--- config.mk ---
export PLATFORM = ihp-sg13g2
export DESIGN_NAME = device_info_regs
export DESIGN_NICKNAME = d
export VERILOG_FILES = /design/src/rtl/device_info_regs.sv
export SDC_FILE = /design/constraint.sdc
export NUM_CORES = 1
export LEC_CHECK = 0
export BUFFER_PORTS_ARGS = -buffer_cell sg13g2_buf_2
export CORE_MARGIN = 17
export CORE_UTILIZATION = 26
export CTS_BUF_LIST = sg13g2_buf_8
export DETAILED_ROUTE_END_ITERATION = 10
export HOLD_SLACK_MARGIN = 0.06
export PLACE_DENSITY_LB_ADDON = 0.05
export SLEW_MARGIN = 10
export SYNTH_ARGS = -nofsm -noshare
export SYNTH_HDL_FRONTEND = slang
export SYNTH_SLANG_ARGS = --single-unit
--- constraint.sdc ---
create_clock -name clk -period 8 [get_ports clk]
set_input_delay 1.6 -clock clk [delete_from_list [all_inputs] [get_ports clk]]
set_output_delay 1.6 -clock clk [all_outputs]
set_load 0.01 [all_outputs]
--- src/rtl/device_info_regs.sv ---
// Device information register bank: read-only ID window, atomic 2-word uptime
// counter, saturating bad-access counter and a small writable scratch bank.
module device_info_regs #(
  parameter int DATA_WIDTH  = 32,
  parameter int ADDR_WIDTH  = 6,
  parameter int NUM_ID      = 8,
  parameter logic [NUM_ID*DATA_WIDTH-1:0] ID_VALUES = '0,
  parameter int NUM_SCRATCH = 4,
  parameter logic [31:0] DEAD_VALUE = 32'hdeadbeef
) (
  input  logic                  clk,
  input  logic                  reset,
  input  logic                  reg_req,
  output logic                  reg_ack,
  input  logic                  reg_rd_wr_L,
  input  logic [ADDR_WIDTH-1:0] reg_addr,
  input  logic [DATA_WIDTH-1:0] reg_wr_data,
  output logic [DATA_WIDTH-1:0] reg_rd_data
);

  localparam int unsigned ID_END    = NUM_ID;
  localparam int unsigned LO_ADDR   = NUM_ID;
  localparam int unsigned HI_ADDR   = NUM_ID + 1;
  localparam int unsigned BAD_ADDR  = NUM_ID + 2;
  localparam int unsigned SCR_BASE  = NUM_ID + 3;
  localparam int unsigned SCR_END   = NUM_ID + 3 + NUM_SCRATCH;
  localparam logic [DATA_WIDTH-1:0] DEAD_W = DATA_WIDTH'(DEAD_VALUE);

  if (DATA_WIDTH < 16) begin : g_bad_width
    $error("device_info_regs: DATA_WIDTH must be >= 16");
  end
  if (NUM_SCRATCH < 1) begin : g_bad_scratch
    $error("device_info_regs: NUM_SCRATCH must be >= 1");
  end
  if (longint'(NUM_ID) + 3 + longint'(NUM_SCRATCH) > (longint'(1) << ADDR_WIDTH)) begin : g_bad_map
    $error("device_info_regs: address map does not fit in ADDR_WIDTH");
  end

  logic [2*DATA_WIDTH-1:0] uptime;
  logic [DATA_WIDTH-1:0]   hi_shadow;
  logic [DATA_WIDTH-1:0]   bad_cnt;
  logic [DATA_WIDTH-1:0]   scratch [NUM_SCRATCH];
  logic                    req_acked;

  int unsigned             addr_u;
  logic                    is_id, is_lo, is_hi, is_bad_cnt, is_scratch;
  logic                    bad_access;
  logic [DATA_WIDTH-1:0]   rd_next;

  always_comb begin
    addr_u     = 32'(reg_addr);
    is_id      = addr_u < ID_END;
    is_lo      = addr_u == LO_ADDR;
    is_hi      = addr_u == HI_ADDR;
    is_bad_cnt = addr_u == BAD_ADDR;
    is_scratch = (addr_u >= SCR_BASE) && (addr_u < SCR_END);

    rd_next = DEAD_W;
    for (int unsigned i = 0; i < NUM_ID; i++) begin
      if (addr_u == i) rd_next = ID_VALUES[i*DATA_WIDTH +: DATA_WIDTH];
    end
    if (is_lo)      rd_next = uptime[DATA_WIDTH-1:0];
    if (is_hi)      rd_next = hi_shadow;
    if (is_bad_cnt) rd_next = bad_cnt;
    for (int unsigned i = 0; i < NUM_SCRATCH; i++) begin
      if (addr_u == SCR_BASE + i) rd_next = scratch[i];
    end

    bad_access = !(is_id || is_lo || is_hi || is_bad_cnt || is_scratch) ||
                 (!reg_rd_wr_L && (is_id || is_lo || is_hi));
  end

  always_ff @(posedge clk or posedge reset) begin
    if (reset) begin
      reg_ack     <= 1'b0;
      reg_rd_data <= '0;
      req_acked   <= 1'b0;
      uptime      <= '0;
      hi_shadow   <= '0;
      bad_cnt     <= '0;
      for (int unsigned i = 0; i < NUM_SCRATCH; i++) scratch[i] <= '0;
    end else begin
      uptime <= uptime + (2*DATA_WIDTH)'(1);
      if (reg_req && !req_acked) begin
        reg_ack   <= 1'b1;
        req_acked <= 1'b1;
        if (reg_rd_wr_L) begin
          reg_rd_data <= rd_next;
          // LO read latches the upper half from the same sample for an atomic pair
          if (is_lo) hi_shadow <= uptime[2*DATA_WIDTH-1:DATA_WIDTH];
        end else begin
          for (int unsigned i = 0; i < NUM_SCRATCH; i++) begin
            if (addr_u == SCR_BASE + i) scratch[i] <= reg_wr_data;
          end
        end
        if (!reg_rd_wr_L && is_bad_cnt) begin
          bad_cnt <= '0;
        end else if (bad_access && (bad_cnt != '1)) begin
          bad_cnt <= bad_cnt + DATA_WIDTH'(1);
        end
      end else if (reg_req) begin
        reg_ack <= 1'b0;
      end else begin
        reg_ack   <= 1'b0;
        req_acked <= 1'b0;
      end
    end
  end

endmodule

# --- Word-level counts from Yosys, hierarchy flattened ---
# Cells that the tools add are included.
totals:
  reg_bits: 290
  in_bits: 42
  wordCells: 74
op_classes:
  n_addsub: 2
  n_lt_le_gt_ge: 3
  eq_ne: 16
  mux: 20
  bitwise_logic: 1
  n_reduce_logical: 22
op_table:
  columns: ["cell", "n"]
  rows:
  - ["32-bit 2-to-1 mux", 17]
  - ["64-bit by 1-bit adder with 64-bit output, second input constant", 1]
  - ["6-bit by 4-bit == test with 1-bit output, second input constant", 7]
  - ["32-bit by 1-bit adder with 32-bit output, second input constant", 1]
  - ["32-bit inequality test, second input constant", 1]
  - ["6-bit by 3-bit == test with 1-bit output, second input constant", 4]
  - ["3-bit AND reduction", 5]
  - ["6-bit by 2-bit == test with 1-bit output, second input constant", 2]
  - ["6-bit by 4-bit < comparator with 1-bit output, second input constant", 2]
  - ["6-bit by 1-bit == test with 1-bit output, second input constant", 1]
  - ["6-bit by 4-bit >= comparator with 1-bit output, second input constant", 1]
  - ["6-bit logical NOT", 1]
  - ["1-bit logical AND", 5]
  - ["1-bit logical OR", 5]
  - ["2-bit AND reduction", 2]
  - ["1-bit logical NOT", 3]
  - ["1-bit 2-to-1 mux", 3]
  - ["2-bit by 1-bit inequality test with 1-bit output, second input constant", 1]
  - ["2-bit nonzero test", 1]
  - ["1-bit NOT", 1]

# --- Logic depth before layout (Yosys ltp) ---
depth:
  word_depth: 16
  mapped_depth: 10
  ltp_nobuf: 6

# --- Least setup slack after synthesis ---
# OpenSTA, ideal clock, no wires.
synth_timing:
  path_kind: "input port to flip-flop"
  startpoint: "in reg_addr[1]"
  endpoint: "reg bad_cnt[19]"
  setup_ps: 118
  arrival_time_ps: 2731
  setup_slack_ps: 5151
  path_stages: 10
  n_path_buf: 4
  cell_sequence: "buf_2 and2_1 buf_2 a221oi_1 buf_2 nor3_2 and2_1 buf_2 nand4_1 mux2_1"
synth_between:
  elab_chain_cells: 10
  elab_cells_between_ends: 19
synth_rtl:
  columns: ["element", "line", "text"]
  rows:
  - ["start: declaration", "16", "input logic [ADDR_WIDTH-1:0] reg_addr,"]
  - ["6-bit by 4-bit < comparator with 1-bit output / 6-bit by 4-bit == test with 1-bit output (equally long branches)", "52, 53", null]
  - ["1-bit logical OR (2 in series)", "69, 70", null]
  - ["1-bit logical OR (2 in series)", "69", "bad_access = !(is_id || is_lo || is_hi || is_bad_cnt || is_scratch) ||"]
  - ["1-bit logical NOT", "69", null]
  - ["1-bit logical OR", "69", null]
  - ["1-bit logical AND", "98", "end else if (bad_access && (bad_cnt != '1)) begin"]
  - ["2-bit nonzero test (no source line)", null, null]
  - ["2-bit AND reduction (no source line)", null, null]
  - ["end signal: assignment", "99", "bad_cnt <= bad_cnt + DATA_WIDTH'(1);"]
  - ["end: declaration", "41", "logic [DATA_WIDTH-1:0] bad_cnt;"]
# Parallel ways exist; a longest one is shown, timed or not.
# A chain may end at the register's enable or synchronous reset.

# --- Worst setup path in the final report ---
layout_timing:
  startpoint: "in reg_addr[1]"
  endpoint: "reg scratch[71] (netlist name)"
layout_between:
  elab_chain_cells: 2
layout_rtl:
  columns: ["element", "line", "text"]
  rows:
  - ["6-bit by 4-bit == test with 1-bit output", "93", "if (addr_u == SCR_BASE + i) scratch[i] <= reg_wr_data;"]
  - ["3-bit AND reduction (no source line)", null, null]
  - ["end signal: indexed assignment", "93", null]
  - ["end: declaration", "42", "logic [DATA_WIDTH-1:0] scratch [NUM_SCRATCH];"]
# No other way between the ends.

==> impl_metrics.py <==
metrics = {
    "run_status": {
        "status": "completed",
    },
    "finish": {
        "layout_commonest_cell": "dfrbpq_1",
        "areaGrowthSynthToFinish_pct": 7.884,
        "layout_common_cells": "dfrbpq_1, mux2_1, buf_1, nand2_1, o21ai_1",
        "drive_above_1_share_pct": 9.060,
        "antenna_cells": 0,
        "nNetsFinal": 1504,
    },
    "grt": {
        "grt_max_degree": 9,
        "antenna_found_initial": 0,
        "grt_pass1_vias": 10760,
        "grt_overflow": 0,
        "gr-usage-all-layers_pct": 6.617,
        "grt_pass1_wl_um": 88630,
    },
    "critical_path": {
        "slowest_stage": "nor4_1",
        "crit_fanout": 8,
        "startpoint_type": "primary input",
        "worst-path-buf-inv": 4,
        "cp-end-kind": "flop",
        "path_class": "primary input to flop",
        "max_stage_delay_ns": 0.72,
        "crit_required_ns": 8.19,
        "crit_family": "simple AND/OR/NAND/NOR gates",
        "arrival_ns": 3.81,
        "path_cells": "buf_2 > buf_1 > nor4_1 > nand2_1 > buf_1 > buf_1 > mux2_1",
        "crit_top_cell": "buf_1",
    },
    "detailed_routing": {
        "ant_nets": 0,
        "drt_first_pass_iters": 4,
        "first_iter_violations": 428,
        "via_count": 9854,
        "routedWlPerCell_um": 41.46,
        "route.detailed.drc": 0,
        "drt_wl_total_um": 60870,
        "via_per_inst": 6.713,
    },
    "sta": {
        "period_minus_slack_ns": 3.622,
        "drv_fanout": 0,
        "grt_setup_unrepaired": "no",
        "setup_viol": 0,
        "slew_viol_final": 0,
        "slew_headroom_pct": 66.49,
        "max_freq_mhz": 276.1,
        "fin_skew_ns": 0.01601,
        "fin_setup_tns_ns": 0,
        "tightest_slew_ns": 0.8402,
        "fin_crit_sh_pct": 45.27,
        "layout_setup_ws_ns": 4.378,
        "hold_viol": 0,
    },
    "hold_path": {
        "hp-class": "flop to flop",
    },
    "yosys": {
        "ys_seq_area_share_pct": 55.92,
        "yosys_warnings": 1,
        "synth_top_area_share_pct": 55.92,
        "avgSynthCellArea_sq_um": 19.33,
        "ys_ff_latch": 290,
        "netlist_area_sq_um": 25410,
        "ys_top_cells_by_area": "dfrbpq_1, mux2_1, o21ai_1, nand2_1, nand3_1",
        "synth_area_leader_cell": "dfrbpq_1",
        "syn_nets": 1356,
        "synthCells": 1314,
        "synth.distinct_cells": 32,
    },
    "run": {
        "drv_cap": 0,
    },
    "floorplan": {
        "rows": 82,
        "tap-cell-count": 0,
        "start_util_pct": 26.27,
        "die_area_sq_um": 120100,
        "die_h_um": 346.6,
        "core_sq_um": 96710,
        "die_w_um": 346.6,
        "ioPinCount": 75,
    },
    "clock_tree": {
        "cts_hold_buf": 0,
        "root_buffer": "buf_8",
        "cts.clk_slew.worst_paths_ns": 0.03,
        "clock_sinks": 290,
        "cts_max_level": 3,
        "cts_setup_buffers": 0,
        "numCtsBuffers": 46,
        "post_cts_resized": 0,
        "clock_path_buffers": 3,
        "cts_tree": "done",
        "worstSkewPairLatency_ns": 0.32,
    },
    "power": {
        "leakage_nw": 4450,
        "vdd_drop_max_uv": 1202,
        "power_density_nw_per_um2": 113.0,
    },
    "placed_design": {
        "gp_congestion": 0.4583,
        "pre_cts_ws_ns": 3.950,
        "io_buffers": 74,
        "hpwl_um": 47680,
    },
}
-- through the flow --
step                cells  util, %  cell area, sq um  hold slack [ns]  power, mW
floorplan            1314        -             25410           0.2598      2.217
global placement     1414    27.12             26220           0.2737      2.276
detailed placement   1414    27.12             26220           0.2775      2.274
CTS                  1468    28.34             27410           0.2850      3.123
global route         1468    28.34             27410           0.3005      3.205
finish               1468    28.34             27410           0.2805      3.097
-- layout make-up --
| class | instances | area [sq um] |
|---|---|---|
| Sequential cell | 290 | 14210 |
| Clock buffer | 49 | 1156 |
| Timing Repair Buffer | 203 | 1609 |
| Fill cell | 6446 | 69300 |
| Multi-Input combinational cell | 867 | 10110 |
| Inverter | 54 | 293.9 |
| Clock inverter | 5 | 29.03 |
-- flip-flops by register name (all words and copies together), names as in the netlist --
| name | count |
|---|---|
| reg_ack | 1 |
| hi_shadow | 32 |
| uptime | 64 |
| reg_rd_data | 32 |
| req_acked | 1 |
| scratch | 128 |
| bad_cnt | 32 |
-- cell usage after synthesis, drive strengths merged --
| cell | count |
|---|---|
| nor2b | 28 |
| or4 | 6 |
| nor3 | 24 |
| mux4 | 3 |
| a21oi | 52 |
| xnor2 | 45 |
| dfrbpq | 290 |
| and2 | 25 |
| xor2 | 18 |
| nand3b | 1 |
| buf | 103 |
| nor2 | 66 |
| a221oi | 16 |
| or2 | 6 |
| mux2 | 186 |
| nand4 | 34 |
| nand2 | 96 |
| or3 | 2 |
| and4 | 9 |
| and3 | 5 |
| inv | 54 |
| nor4 | 12 |
| o21ai | 92 |
| a22oi | 25 |
| nand3 | 73 |
| nand2b | 35 |
| a21o | 8 |
-- final timing paths --
| kind | start | to | slack [ns] | depth (start not counted) |
|---|---|---|---|---|
| setup reg to reg | uptime[0] | uptime[60] | 5.72 | 6 |
| setup / recovery | reg_addr[1] | scratch[71] | 4.38 | 7 |
| min in group asynchronous | reset | uptime[24] | 1.64 | 2 |
| hold / removal | uptime[63] | uptime[63] | 0.28 | 1 |
| max in group asynchronous | reset | scratch[71] | 4.63 | 9 |
| hold reg to reg | uptime[63] | uptime[63] | 0.28 | 1 |
-- cells by family after synthesis --
group / synth area share [%]
AND/OR/NAND/NOR: 14.95
multiplexers: 13.73
buffers and inverters: 4.271
AO/OA/AOI/OAI: 7.524
XOR/XNOR: 3.600
flip-flops: 55.92
-- metal layers --
metal	track usage, %	wire length, um	vias up
Metal1	-	-	5110
Metal2	15.76	31640	4652
Metal3	11.15	28620	88
Metal4	0	589	4
Metal5	0	21	-
-- where the power goes --
part	internal [mW]	switching [mW]	total, mW
clock network	0.454	0.390	0.848
registers	2.04	0.0356	2.08
logic	0.0700	0.0995	0.170
total	2.57	0.525	3.10
(Power assumes the default switching activity.)
